### src/rtl/lane_loader_pkg.sv
// Shared types and default sizes for the byte-stream to lane-frame loader.
package lane_loader_pkg;

    typedef enum logic [1:0] {FILL, DRAIN, HOLD} loader_state_t;

    localparam int LL_NUM_LANES_DEF = 26;
    localparam int LL_LANE_W_DEF    = 8;
    localparam int LL_CNT_W         = 16;

endpackage

### src/rtl/lane_idle_timer.sv
// Counts consecutive idle cycles while running; flags the cycle that reaches TIMEOUT.
module lane_idle_timer #(
    parameter int TIMEOUT = 255
) (
    input  logic clk_i,
    input  logic rst_i,
    input  logic run_i,
    input  logic clear_i,
    output logic expire_o
);

    localparam int CW = $clog2(TIMEOUT + 1);

    logic [CW-1:0] cnt_q;

    // Saturates at TIMEOUT so a stalled stream fires exactly once.
    always_ff @(posedge clk_i) begin
        if (rst_i || clear_i) begin
            cnt_q <= '0;
        end else if (run_i && (cnt_q != CW'(TIMEOUT))) begin
            cnt_q <= cnt_q + 1'b1;
        end
    end

    assign expire_o = run_i && !clear_i && (cnt_q == CW'(TIMEOUT - 1));

endmodule

### src/rtl/lane_frame_loader.sv
// Deserializes a valid/ready byte stream into a NUM_LANES-wide frame held until taken.
module lane_frame_loader
    import lane_loader_pkg::*;
#(
    parameter int NUM_LANES = LL_NUM_LANES_DEF,
    parameter int LANE_W    = LL_LANE_W_DEF,
    parameter int TIMEOUT   = 255
) (
    input  logic                        clk_i,
    input  logic                        rst_i,
    input  logic [LANE_W-1:0]           s_data_i,
    input  logic                        s_valid_i,
    input  logic                        s_last_i,
    output logic                        s_ready_o,
    output logic [NUM_LANES*LANE_W-1:0] lanes_o,
    output logic                        frame_valid_o,
    input  logic                        frame_ready_i,
    output logic                        err_len_o,
    output logic                        err_tmo_o,
    output logic [LL_CNT_W-1:0]         frame_cnt_o
);

    localparam int                IDX_W    = (NUM_LANES > 1) ? $clog2(NUM_LANES) : 1;
    localparam logic [IDX_W-1:0]  LAST_IDX = IDX_W'(NUM_LANES - 1);

    loader_state_t                     state_q;
    logic [IDX_W-1:0]                  idx_q;
    logic [NUM_LANES-1:0][LANE_W-1:0]  lanes_q;
    logic                              frame_valid_q;
    logic                              err_len_q;
    logic                              err_tmo_q;
    logic [LL_CNT_W-1:0]               frame_cnt_q;

    logic accept;
    logic tmr_run;
    logic tmr_expire;

    // Ready is held low during reset so nothing is taken before the FSM is defined.
    assign s_ready_o = !rst_i && (state_q != HOLD);
    assign accept    = s_valid_i && s_ready_o;
    assign tmr_run   = ((state_q == FILL) && (idx_q != '0)) || (state_q == DRAIN);

    lane_idle_timer #(
        .TIMEOUT (TIMEOUT)
    ) u_idle_timer (
        .clk_i    (clk_i),
        .rst_i    (rst_i),
        .run_i    (tmr_run),
        .clear_i  (accept),
        .expire_o (tmr_expire)
    );

    always_ff @(posedge clk_i) begin
        if (rst_i) begin
            state_q       <= FILL;
            idx_q         <= '0;
            lanes_q       <= '0;
            frame_valid_q <= 1'b0;
            err_len_q     <= 1'b0;
            err_tmo_q     <= 1'b0;
            frame_cnt_q   <= '0;
        end else begin
            err_len_q <= 1'b0;
            err_tmo_q <= 1'b0;
            case (state_q)
                FILL: begin
                    if (accept) begin
                        lanes_q[idx_q] <= s_data_i;
                        if (idx_q == LAST_IDX) begin
                            idx_q <= '0;
                            if (s_last_i) begin
                                state_q       <= HOLD;
                                frame_valid_q <= 1'b1;
                            end else begin
                                state_q   <= DRAIN;
                                err_len_q <= 1'b1;
                            end
                        end else if (s_last_i) begin
                            idx_q     <= '0;
                            err_len_q <= 1'b1;
                        end else begin
                            idx_q <= idx_q + 1'b1;
                        end
                    end else if (tmr_expire) begin
                        idx_q     <= '0;
                        err_tmo_q <= 1'b1;
                    end
                end
                DRAIN: begin
                    // Overlong tail is swallowed up to its last marker; the error already fired.
                    if (accept && s_last_i) begin
                        state_q <= FILL;
                        idx_q   <= '0;
                    end else if (!accept && tmr_expire) begin
                        state_q   <= FILL;
                        idx_q     <= '0;
                        err_tmo_q <= 1'b1;
                    end
                end
                HOLD: begin
                    if (frame_ready_i) begin
                        state_q       <= FILL;
                        idx_q         <= '0;
                        frame_valid_q <= 1'b0;
                        frame_cnt_q   <= frame_cnt_q + 1'b1;
                    end
                end
                default: begin
                    state_q       <= FILL;
                    idx_q         <= '0;
                    frame_valid_q <= 1'b0;
                end
            endcase
        end
    end

    assign lanes_o       = lanes_q;
    assign frame_valid_o = frame_valid_q;
    assign err_len_o     = err_len_q;
    assign err_tmo_o     = err_tmo_q;
    assign frame_cnt_o   = frame_cnt_q;

endmodule

### config.mk
export PLATFORM = ihp-sg13g2
export DESIGN_NAME = lane_frame_loader
export DESIGN_NICKNAME = d
export VERILOG_FILES = /design/src/rtl/lane_loader_pkg.sv /design/src/rtl/lane_idle_timer.sv /design/src/rtl/lane_frame_loader.sv
export SDC_FILE = /design/constraint.sdc
export NUM_CORES = 1
export LEC_CHECK = 0
export ABC_AREA = 1
export BUFFER_PORTS_ARGS = -buffer_cell sg13g2_buf_4
export CAP_MARGIN = 15
export CORE_UTILIZATION = 48
export DETAILED_ROUTE_END_ITERATION = 12
export HOLD_SLACK_MARGIN = 0.02
export PLACE_DENSITY = 0.73
export SETUP_SLACK_MARGIN = 0.02
export SYNTH_ARGS = -nofsm -noshare
export SYNTH_HDL_FRONTEND = slang
export SYNTH_SLANG_ARGS = --single-unit
export TNS_END_PERCENT = 5
### constraint.sdc
create_clock -name clk_i -period 4.1 [get_ports clk_i]
set_input_delay 0.205 -clock clk_i [delete_from_list [all_inputs] [get_ports clk_i]]
set_output_delay 0.205 -clock clk_i [all_outputs]
set_load 0.005 [all_outputs]
### ihp-sg13g2_excerpts/config.mk
# Some lines of ihp-sg13g2/config.mk
# A value set with ?= is a default, which the design's own settings replace.
export DONT_USE_CELLS += \
sg13g2_lgcp_1 \
sg13g2_sighold \
sg13g2_slgcp_1 \
sg13g2_dfrbp_2
export MIN_ROUTING_LAYER    ?= Metal2
export MAX_ROUTING_LAYER    ?= Metal5
### ihp-sg13g2_excerpts/tech.lef
# Some lines of ihp-sg13g2/lef/sg13g2_tech.lef
LAYER Metal1
  TYPE ROUTING ;
  DIRECTION HORIZONTAL ;
  PITCH 0.42 ;
  WIDTH 0.16 ;
END Metal1
LAYER Metal2
  TYPE ROUTING ;
  DIRECTION VERTICAL ;
  PITCH 0.48 ;
  WIDTH 0.20 ;
END Metal2
LAYER Metal3
  TYPE ROUTING ;
  DIRECTION HORIZONTAL ;
  PITCH 0.42 ;
  WIDTH 0.20 ;
END Metal3
LAYER Metal4
  TYPE ROUTING ;
  DIRECTION VERTICAL ;
  PITCH 0.48 ;
  WIDTH 0.20 ;
END Metal4
LAYER Metal5
  TYPE ROUTING ;
  DIRECTION HORIZONTAL ;
  PITCH 0.42 ;
  WIDTH 0.20 ;
END Metal5
# Some lines of ihp-sg13g2/lef/sg13g2_stdcell.lef
SITE CoreSite
  CLASS CORE ;
  SIZE 0.48 BY 3.78 ;
END CoreSite
### ihp-sg13g2_excerpts/setRC.tcl
# Some lines of ihp-sg13g2/setRC.tcl
# Resistance in kohm and capacitance in pF, per um of wire. Final timing uses extracted values instead.
set_layer_rc -layer Metal2 -resistance 2.53519E-03 -capacitance 1.69121E-04
set_layer_rc -layer Metal3 -resistance 1.54329E-03 -capacitance 1.82832E-04
set_layer_rc -layer Metal4 -resistance 6.31424E-04 -capacitance 1.66454E-04
set_layer_rc -layer Metal5 -resistance 6.84051E-04 -capacitance 8.57431E-05
set_wire_rc -signal -resistance 2.07259E-03 -capacitance 1.73072E-04
set_wire_rc -clock -resistance 2.48603E-03 -capacitance 1.44812E-04
### ihp-sg13g2_excerpts/cells.lib
/* Parts of the Liberty data used for synthesis and timing (excerpt, values as in the source).
   Cells: for some kinds of gate, the type with the most instances after synthesis of run 1. Some
   cells of the worst setup path after synthesis of run 1 are included. Delay tables are given for
   some arcs of that path. Further tables are examples, with their first few index points only.
   Other cells, attributes and tables are omitted. */
/* ihp-sg13g2/lib/sg13g2_stdcell_typ_1p20V_25C.lib */
library (sg13g2_stdcell_typ_1p20V_25C) {
  delay_model : table_lookup;
  capacitive_load_unit (1,pf);
  leakage_power_unit : "1pW";
  time_unit : "1ns";
  voltage_unit : "1V";
  nom_temperature : 25;
  nom_voltage : 1.2;
  operating_conditions (sg13g2_stdcell_typ_1p20V_25C) {
    process : 1;
    temperature : 25;
    voltage : 1.2;
  }
  power_lut_template (POWER_7x7ds1) {
    variable_1 : input_transition_time;
    variable_2 : total_output_net_capacitance;
  }
  lu_table_template (TIMING_DELAY_7x7ds1) {
    variable_1 : input_net_transition;
    variable_2 : total_output_net_capacitance;
  }
  power_lut_template (passive_POWER_7x1ds1) {
    variable_1 : input_transition_time;
  }
  cell (sg13g2_a21oi_1) {
    area : 9.072;
    cell_leakage_power : 114.477;
    pin (Y) {
      direction : "output";
      function : "!((A1*A2)+B1)";
      internal_power () {
        related_pin : "B1";
        rise_power (POWER_7x7ds1) {
          index_1 ("0.0186, 0.0966");
          index_2 ("0.001, 0.0234");
          values ( \
            "0.00220478, 0.00264468", \
            "0.00214634, 0.00240001" \
          );
        }
      }
    }
    pin (A1) {
      direction : "input";
      capacitance : 0.00301392;
    }
    pin (A2) {
      direction : "input";
      capacitance : 0.00304949;
    }
    pin (B1) {
      direction : "input";
      capacitance : 0.00287829;
    }
  }
  cell (sg13g2_buf_1) {
    area : 7.2576;
    cell_leakage_power : 110.317;
    pin (X) {
      direction : "output";
      function : "A";
    }
    pin (A) {
      direction : "input";
      capacitance : 0.00226339;
    }
  }
  cell (sg13g2_dfrbpq_1) {
    area : 48.9888;
    cell_leakage_power : 510.516;
    pin (Q) {
      direction : "output";
      function : "IQ";
    }
    pin (CLK) {
      direction : "input";
      capacitance : 0.00276968;
      internal_power () {
        rise_power (passive_POWER_7x1ds1) {
          index_1 ("0.0186, 0.0966");
          values ( \
            "0.0110468, 0.0106605" \
          );
        }
      }
    }
    pin (D) {
      direction : "input";
      capacitance : 0.00141962;
    }
    pin (RESET_B) {
      direction : "input";
      capacitance : 0.00508666;
    }
    ff (IQ,IQN) {
      clear : "RESET_B'";
      clocked_on : "CLK";
      next_state : "D";
    }
  }
  cell (sg13g2_inv_1) {
    area : 5.4432;
    cell_leakage_power : 63.0032;
    pin (Y) {
      direction : "output";
      function : "!(A)";
    }
    pin (A) {
      direction : "input";
      capacitance : 0.00286745;
    }
  }
  cell (sg13g2_nand4_1) {
    area : 10.8864;
    pin (Y) {
      direction : "output";
      function : "!(A*B*C*D)";
      timing () {
        related_pin : "A";
        timing_sense : negative_unate;
        timing_type : combinational;
        cell_fall (TIMING_DELAY_7x7ds1) {
          index_1 ("0.0186, 0.0966, 0.174, 0.3294, 0.6408, 1.263, 2.5074");
          index_2 ("0.001, 0.0234, 0.039, 0.0648, 0.108, 0.18, 0.3");
          values ( \
            "0.0571422, 0.23621, 0.358715, 0.560983, 0.899797, 1.46363, 2.40448", \
            "0.0832838, 0.269501, 0.392465, 0.595222, 0.934148, 1.49842, 2.43911", \
            "0.101703, 0.302745, 0.426483, 0.629321, 0.968394, 1.53301, 2.47339", \
            "0.128065, 0.362824, 0.492718, 0.69756, 1.03638, 1.60097, 2.54196", \
            "0.166688, 0.458366, 0.607765, 0.829731, 1.17673, 1.74079, 2.68016", \
            "0.222943, 0.598115, 0.783269, 1.04512, 1.43144, 2.02012, 2.9652", \
            "0.306275, 0.798252, 1.03454, 1.36326, 1.83016, 2.50546, 3.51282" \
          );
        }
      }
    }
    pin (A) {
      direction : "input";
      capacitance : 0.00287103;
    }
    pin (B) {
      direction : "input";
      capacitance : 0.00301034;
    }
    pin (C) {
      direction : "input";
      capacitance : 0.00302907;
    }
    pin (D) {
      direction : "input";
      capacitance : 0.00299934;
    }
  }
  cell (sg13g2_nor2b_2) {
    area : 12.7008;
    pin (Y) {
      direction : "output";
      function : "!(A+!B_N)";
      timing () {
        related_pin : "B_N";
        timing_sense : positive_unate;
        timing_type : combinational;
        cell_rise (TIMING_DELAY_7x7ds1) {
          index_1 ("0.0186, 0.0966, 0.174, 0.3294, 0.6408, 1.263, 2.5074");
          index_2 ("0.001, 0.0468, 0.078, 0.1296, 0.216, 0.36, 0.6");
          values ( \
            "0.0785573, 0.213982, 0.30378, 0.452294, 0.700361, 1.11411, 1.80351", \
            "0.116584, 0.252127, 0.34221, 0.490906, 0.739416, 1.15316, 1.84362", \
            "0.14183, 0.278166, 0.368214, 0.51686, 0.765546, 1.17908, 1.86885", \
            "0.178896, 0.316831, 0.406917, 0.555457, 0.803968, 1.21797, 1.90772", \
            "0.230183, 0.372619, 0.462722, 0.611102, 0.859727, 1.27363, 1.96328", \
            "0.299348, 0.451771, 0.541562, 0.690273, 0.938432, 1.35275, 2.04218", \
            "0.39223, 0.563752, 0.653312, 0.801278, 1.05065, 1.46385, 2.15312" \
          );
        }
      }
    }
    pin (A) {
      direction : "input";
      capacitance : 0.00567165;
    }
    pin (B_N) {
      direction : "input";
      capacitance : 0.00268047;
    }
  }
  cell (sg13g2_o21ai_1) {
    area : 9.072;
    cell_leakage_power : 126.64;
    pin (Y) {
      direction : "output";
      function : "!((A1+A2)*B1)";
    }
    pin (A1) {
      direction : "input";
      capacitance : 0.00337155;
    }
    pin (A2) {
      direction : "input";
      capacitance : 0.0033406;
    }
    pin (B1) {
      direction : "input";
      capacitance : 0.00320963;
    }
  }
}
-- Use of the excerpt's cells after synthesis of run 1
- instances and area (cell type ; count ; area of all instances (um2)):
    dfrbpq_1 ; 242 ; 11855.3
    inv_1 ; 236 ; 1284.6
    a21oi_1 ; 221 ; 2004.9
    o21ai_1 ; 216 ; 1959.6
    buf_1 ; 60 ; 435.5
    nor2b_2 ; 3 ; 38.1
    nand4_1 ; 3 ; 32.7
    types not in the excerpt (19) ; 172 ; 1687.4
    total ; 1153 ; 19298.0

-- Slew, load and delay along the worst setup path after synthesis of run 1
Ideal clock, no wire load.
- path type: register to register
- clock arrival at the launching flip-flop: 0.0000 ns
- arc by arc (cell type ; timing arc ; transitions ; input transition (ns) ; fanout ; load (pF) ; arc delay (ns)):
    dfrbpq_1 ; CLK->Q ; rise->fall ; 0.0000 ; 4 ; 0.0198 ; 0.1913
    inv_4 ; A->Y ; fall->rise ; 0.0684 ; 3 ; 0.0090 ; 0.0333
    nand3_1 ; A->Y ; rise->fall ; 0.0259 ; 2 ; 0.0083 ; 0.0911
    nor2_2 ; B->Y ; fall->rise ; 0.0951 ; 4 ; 0.0118 ; 0.0906
    nand4_1 ; A->Y ; rise->fall ; 0.0778 ; 3 ; 0.0111 ; 0.1598
    nor3_2 ; C->Y ; fall->rise ; 0.1607 ; 4 ; 0.0118 ; 0.1350
    nand4_1 ; A->Y ; rise->fall ; 0.1282 ; 3 ; 0.0137 ; 0.1996
    nor3_2 ; C->Y ; fall->rise ; 0.1925 ; 4 ; 0.0151 ; 0.1585
    nand2_2 ; A->Y ; rise->fall ; 0.1512 ; 2 ; 0.0078 ; 0.0774
    nand2b_2 ; B->Y ; fall->rise ; 0.0575 ; 1 ; 0.0027 ; 0.0324
    nor2b_2 ; B_N->Y ; rise->rise ; 0.0251 ; 1 ; 0.0014 ; 0.0829
- data arrival time: 1.2519 ns
- required time: 3.9804 ns
- setup slack: 2.7286 ns

==> impl_metrics.toml, run 1 <==
[timing]
finClkSkew_ps = 7.69
worst_hold_slack_ps = 105
drv_fanout = 0
maxSlewViolCount = 0
period_minus_slack_ps = 1840
totalNegativeSetupSlack_ps = 0
hold_violations = 0
grt_setup_unrepaired = "false"
setup_slack_ps = 2260
finalSetupViolCount = 0
clock.fmax_mhz = 544
fin_crit_sh_pct = 44.8
timing.slew.headroom_pct = 74.6
worst_pin_slew_ps = 636

[final_layout]
drive_gt1_share_pct = 18.9
nets = 1719
stdcell_count = 1706
n_antenna_cell = 0
area_growth_pct = 36.3

[critical_path]
worstPathArrival_ps = 2000
end_kind = "flip-flop"
critical_path_peak_fanout = 8
r2r_setup_slack_ps = 2260
cp_top_family = "simple AND/OR/NAND/NOR gates"
path_class = "flip-flop to flip-flop"
crit_slowest_cell = "nor2_1"
max_stage_delay_ps = 480
required_ps = 4260
cp-start-kind = "flip-flop"
path_cells = "inv_1 -> nor2_1 -> nand2_1 -> nor2_1 -> buf_1 -> nand2_1 -> a21oi_1"
cp_num_buf_inv = 2

[route]
wl_per_cell_um = 25.4
wirelength_um = 43300
wl_metal3_um = 18900
remaining_drc_errors = 0
drtIter0Drc = 440
antenna_left = 0
via_count = 8917
wl_metal2_um = 23300
dr.pass1.iters = 4
via_per_inst = 5.23
dr_wl_metal4_um = 1120

[synthesis]
yosysUniqueCellTypes = 26
ys_seq_area_share_pct = 61.4
synth_area_per_cell_um2 = 16.7
synthMuxAreaShare_pct = 0
yosysTopAreaCell = "dfrbpq_1"
synth_comb_area_leader = "compound AO/OA/AOI/OAI gates"
synth-xor-area-share_pct = 0.0752
synth_flop_cell = "dfrbpq_1"
yosysWarnings = 1
synth-simple-area-share_pct = 7.17
netlist.area_leader.share_pct = 61.4
ys_ff_latch = 242
synth-compound-area-share_pct = 20.5
synth_area_leaders = "dfrbpq_1 61%, a21oi_1 10%, o21ai_1 10%"
synth_area_mm2 = 0.0193
netlist_instances = 1153

[clock_network]
clock_path_buffers = 3
path_clk_slew_ps = 20
cts_tree = "done"
cts_buffers = 40
post-cts-setup-buffer-count = 0
cts_resized = 0
root_buffer = "buf_8"
htree_levels = 3
clock_latency_ps = 290
cts_sinks = 242
cts_hold_buf = 0

[grt]
grt_start_max_net_pins = 9
first_global_vias = 8880
antenna_found_initial = 0
grt_use_total_pct = 10.2
grt_pass1_wl_um = 64900
overflow = 0

[floorplanning]
start_util_pct = 49.0
die_w_um = 236
dieArea_mm2 = 0.0555
taps = 0
die_y_um = 236
ios = 241
rows = 52
core_region_area_mm2 = 0.0393

[placed_design]
placed_cells = 1664
numPortBuffers = 240
dpl.hpwl_um = 33900
gp_congestion = 0.521
pre_cts_slack_ps = 2260

[power]
p_total_mw = 5.40
p_leak_nw = 998
p_per_area_mw_per_mm2 = 205
ir_worst_vdd_uv = 4760

[status]
outcome = "finished clean"

[job]
max_cap_viol_count = 0

[min_path]
min_path_type = "primary input to flip-flop"
[power by group]
part	switching, mW	internal (mW)
Sequential	0.00469	3.21
Combinational	0.121	0.0411
Clock	0.694	1.33
[metal layers]
metal	part of all wire [%]	global-route usage (%)
Metal2	54	25.6
Metal3	44	15.9
Metal4	2.6	0.110
Metal5	0	0
[cell usage in the layout, fill, tap and decap left out, drive strengths merged]
cell	n
buf	396
dfrbpq	242
tiehi	242
inv	239
a21oi	221
o21ai	216
nand2	54
nor2	39
nor3	25
nor2b	9
nand3	8
nor4	7
nand4	3
and2	2
nand2b	2
xor2	1
[cells by family after synthesis]
group,Yosys count
compound gates,437
flops,242
xor+xnor,1
other cells,1
buf+inv,323
simple gates,149
[cell type report]
class	count	area, um2
fillers	1933	13000
flip-flops and latches	242	11900
multi-input cells	587	5360
repair buffers	354	4310
tie cells	242	1760
clock buffers	42	1710
inverters	239	1310
[worst min-delay path: cells and delay by family]
family                 cells  cell delay [ps]
buffers and inverters      2              110
AO/OA/AOI/OAI              1               50
[sequential cells by signal, indices dropped and copies added (netlist names)]
signal              cells
lanes_o               208
frame_cnt_o            16
state_q                 2
u_idle_timer.cnt_q      8
err_len_o               1
idx_q                   5
frame_valid_o           1
err_tmo_o               1
[path summary, 6_finish.rpt]
check | start | to | cells after the start
max | idx_q[0] | state_q[1] | 7
min | s_data_i[3] | lanes_o[203] | 3
max reg2reg | idx_q[0] | state_q[1] | 7
min reg2reg | lanes_o[112] | lanes_o[112] | 2
[cell usage after synthesis (2+ instances only)]
cell,instances
nand2_1,31
buf_4,20
nand3_1,8
o21ai_1,216
nor2_2,4
buf_1,60
nor3_2,2
nor2b_1,6
nor4_1,2
nor3_1,23
a21oi_1,221
inv_1,236
nand4_1,3
nor2_1,35
dfrbpq_1,242
nor2b_2,3
inv_2,2
nor4_2,5
buf_2,4
and2_1,2
nand2_2,23
[per-stage QoR]
stage	area [um2]	utilization [%]
final	26300	66.9
after global routing	26300	66.9
after CTS	26300	66.9
after detailed placement	24600	62.5
after global placement	24600	62.5
after floorplan	21000	-
Power figures use the tool's default switching activity.
==> inputs of run 2 (changes only) <==
- PLACE_DENSITY: 0.73 -> 0.76
- clock period: 4.1 -> 1.5 ns (I/O delays scaled with it)
==> run 2 against run 1 <==
  * Clock skew shrank 3.1 ps
  * Global-route usage grew 0.18 points
  * Critical path depth grew 5
  * Wire length grew 2.2%
  * Sequential power grew to 2.7 times the previous value
  * Largest cell class unchanged
==> impl_metrics.toml, run 2 (same netlist as run 1, synthesis figures left out) <==
[power]
p_total_mw = 14.8
ir_worst_vdd_uv = 11200
p_leak_nw = 980
p_per_area_mw_per_mm2 = 548

[grt]
grt_start_max_net_pins = 9
grt_pass1_wl_um = 66400
grt_use_total_pct = 10.3
antenna_found_initial = 0
first_global_vias = 9241
overflow = 0

[final_layout]
largest_reg_flops = 208
stdcell_count = 1761
n_antenna_cell = 0
utilization_pct = 68.6
final_area_mm2 = 0.0270
area_growth_pct = 40.0
fill_cells = 1822
final_common_cell = "buf_4"
drive_gt1_share_pct = 21.2
final_cell_mix = "248 x buf_4, 242 x tiehi, 240 x dfrbpq_1"
nets = 1774

[placed_design]
placed_cells = 1709
dpl.hpwl_um = 35000
gp_congestion = 0.519
pre_cts_slack_ps = 18.7
numPortBuffers = 240
postPlaceCellArea_mm2 = 0.0251

[clock_network]
path_clk_slew_ps = 30
clock_path_buffers = 3
cts_sinks = 242
htree_levels = 3
cts_tree = "done"
clock_latency_ps = 290
cts_buffers = 40
root_buffer = "buf_8"

[route]
dr.pass1.iters = 4
via_per_inst = 5.26
antenna_left = 0
drtIter0Drc = 457
via_count = 9256
wirelength_um = 44200
remaining_drc_errors = 0
wl_per_cell_um = 25.1

[timing]
drv_fanout = 0
maxSlewViolCount = 0
period_minus_slack_ps = 1420
finClkSkew_ps = 4.58
grt_setup_unrepaired = "true"
finalSetupViolCount = 0
clock.fmax_mhz = 703
worst_pin_slew_ps = 348
fin_crit_sh_pct = 94.8
worst_hold_slack_ps = 53.2
totalNegativeSetupSlack_ps = 0
setup_slack_ps = 78.4
timing.slew.headroom_pct = 86.1
hold_violations = 0

[critical_path]
required_ps = 1670
end_kind = "flip-flop"
cp-start-kind = "flip-flop"
worstPathArrival_ps = 1590
path_class = "flip-flop to flip-flop"
critical_path_peak_fanout = 8

[floorplanning]
die_y_um = 236
ios = 241
start_util_pct = 49.0
dieArea_mm2 = 0.0555
core_region_area_mm2 = 0.0393
rows = 52
die_w_um = 236
taps = 0

[min_path]
min_path_type = "primary input to flip-flop"

[status]
outcome = "finished clean"

[job]
max_cap_viol_count = 0
[run 2: timing repair]
action / CTS / global route
hold endpoints to repair: 12 / 0
setup buffers: 0 / 3
hold buffers: 7 / 0
resized for setup: 1 / 26
setup endpoints to repair: 6 / 156
pin swaps: 0 / 5
[run 2: power by group]
group / internal, mW / switching (mW)
sequential: 8.78 / 0.0146
clock: 3.63 / 1.88
combinational: 0.143 / 0.345
[run 2: worst paths after layout]
kind	slack (ps)	cells past startpoint	endpoint	start
setup / recovery	80	12	lanes_o[80]	state_q[1]
hold / removal	50	3	lanes_o[153]	s_data_i[1]
setup reg to reg	80	12	lanes_o[80]	state_q[1]
hold reg to reg	280	2	lanes_o[71]	lanes_o[71]
[run 2: critical path, cell delays in order, from the launching register on]
cell and delay, ps:
dfrbpq_1 190, inv_2 50, nor2_2 50, nor2_2 80
nand2_2 60, nor2_2 100, inv_4 80, nor4_2 170
buf_2 140, nand2_2 90, buf_2 130, o21ai_1 90
a21oi_1 60
[run 2: routing by layer]
layer   vias up  global-route usage, %  wire, um
Metal1     4899                      -         -
Metal2     4171                   25.8     23500
Metal3      186                   16.4     19700
Metal4        0                      0      1040
Metal5        -                      0         0
[run 2: layout make-up]
cell class	instances	area [um2]	area share (%)
inverter	239	1320	4.87
multi-input combinational	587	5390	20.0
sequential	242	11900	43.9
timing repair buffer	409	4980	18.4
tie	242	1760	6.50
clock buffer	42	1710	6.33
==> inputs of run 3 (changes only) <==
- PLACE_DENSITY: 0.76 -> 0.73
- clock period: 1.5 -> 1.4 ns (I/O delays scaled with it)
==> run 3 against run 2 <==
  * The flow now finishes with violations (setup timing)
  * Wire length grew 2.7%
  * Die area is the same
  * Clock power grew 7.3%
  * Clock-buffer cell count is the same
  * First-iteration DRC count grew 38%
  * Sequential share of layout area shrank 1.3 points
  * Via count grew 1.8%
  * Clock skew grew 5.3 ps
==> impl_metrics.toml, run 3 (same netlist as run 1, synthesis figures left out) <==
[route]
remaining_drc_errors = 0
via_per_inst = 5.21
wl_per_cell_um = 25.1
antenna_left = 0
dr.pass1.iters = 5
drtIter0Drc = 629
wirelength_um = 45400
via_count = 9418

[critical_path]
crit_slowest_cell = "dfrbpq_2"
path_cells = "inv_2 -> nor2_2 -> nor2_2 -> buf_2 -> nand2_2 -> nor2_2 -> inv_4 -> nor4_2 -> buf_8 -> nand2_2 -> buf_8 -> o21ai_1 -> a21oi_1"
end_kind = "flip-flop"
cp-start-kind = "flip-flop"
cp_top_family = "simple AND/OR/NAND/NOR gates"
path_class = "flip-flop to flip-flop"
worstPathArrival_ps = 1590
required_ps = 1570
critical_path_peak_fanout = 7
crit_path_frequent_cell = "nor2_2"
cp_num_buf_inv = 5
max_stage_delay_ps = 190

[placed_design]
dpl.hpwl_um = 35400
gp_congestion = 0.525
numPortBuffers = 240
postPlaceCellArea_mm2 = 0.0252
pre_cts_slack_ps = -57.8

[final_layout]
n_antenna_cell = 0
final_common_cell = "buf_4"
final_cell_mix = "273 x buf_4, 242 x tiehi, 239 x dfrbpq_1"
nets = 1822
final_area_mm2 = 0.0278
largest_reg_flops = 208
area_growth_pct = 44.1
drive_gt1_share_pct = 23.5
fill_cells = 1826

[timing]
grt_setup_unrepaired = "true"
clock.fmax_mhz = 705
totalNegativeSetupSlack_ps = -29.7
timing.slew.headroom_pct = 87.5
finClkSkew_ps = 9.92
hold_violations = 0
fin_crit_sh_pct = 101
drv_fanout = 0
setup_slack_ps = -17.9
maxSlewViolCount = 0
period_minus_slack_ps = 1420
finalSetupViolCount = 4
worst_pin_slew_ps = 314

[floorplanning]
die_w_um = 236
die_y_um = 236
rows = 52
taps = 0
dieArea_mm2 = 0.0555
core_region_area_mm2 = 0.0393
start_util_pct = 49.0
ios = 241

[clock_network]
clock_path_buffers = 3
cts_sinks = 242
htree_levels = 3
path_clk_slew_ps = 30
root_buffer = "buf_8"
cts_buffers = 40
cts_tree = "done"
clock_latency_ps = 290

[power]
ir_worst_vdd_uv = 11300
p_leak_nw = 937
p_per_area_mw_per_mm2 = 571

[job]
max_cap_viol_count = 0

[status]
outcome = "complete, but fails checks"
violations = "setup timing"

[grt]
grt_use_metal2_pct = 26.5
grt_use_total_pct = 10.7
grt.busiest_layer = "Metal2"
grtUsagemetal4_pct = 0.125
overflow = 0
metal3_usage_pct = 16.9
antenna_found_initial = 0
grt_start_max_net_pins = 9
grt_pass1_wl_um = 68700
first_global_vias = 9507

[min_path]
min_path_type = "primary input to flip-flop"
==> run 3: final cells by class <==
class	instances	area, um2	share of cell area [%]
clock buffer	42	1710	6.15
inverter	239	1310	4.72
multi-input combinational	587	5450	19.6
sequential	242	11900	42.7
tie	242	1760	6.32
timing repair buffer	457	5710	20.5
==> run 3: per-stage QoR <==
stage          hold WS (ps)  instances  power [mW]  utilization (%)
2_1_floorplan           193       1394        9.79                -
3_3_place_gp            278       1724        9.99             64.1
3_5_place_dp            280       1724        9.99             64.1
4_1_cts                24.9       1793        15.9             69.2
5_1_grt                27.5       1809        16.3             70.7
6_report               35.6       1809        15.9             70.7
==> run 3: layer usage <==
metal	wire length (um)	share of wire, %
Metal4	1160	2.5
Metal3	20100	44
Metal5	11	0.024
Metal2	24200	53
==> run 3: power by group <==
group          internal, mW  total (mW)  switching, mW
sequential             9.41        9.43         0.0151
clock                  3.89        5.91           2.02
combinational         0.171       0.556          0.384
==> run 3: timing repair <==
item	in CTS	in global routing
resized for setup	9	93
setup endpoints to repair	122	186
hold buffers	8	0
pin swaps	6	10
setup buffers	19	19
hold endpoints to repair	13	0
==> run 3: tightest hold or removal path, stage by stage <==
cell and delay [ps]:
buf_4 90, o21ai_1 100, a21oi_1 30
==> run 3: path summary, 6_finish.rpt <==
kind | slack [ps] | cells past startpoint | start | to
setup / recovery | -20 | 13 | state_q[1] | lanes_o[37]
hold / removal | 40 | 3 | s_data_i[3] | lanes_o[163]
setup reg to reg | -20 | 13 | state_q[1] | lanes_o[37]
hold reg to reg | 290 | 2 | lanes_o[121] | lanes_o[121]
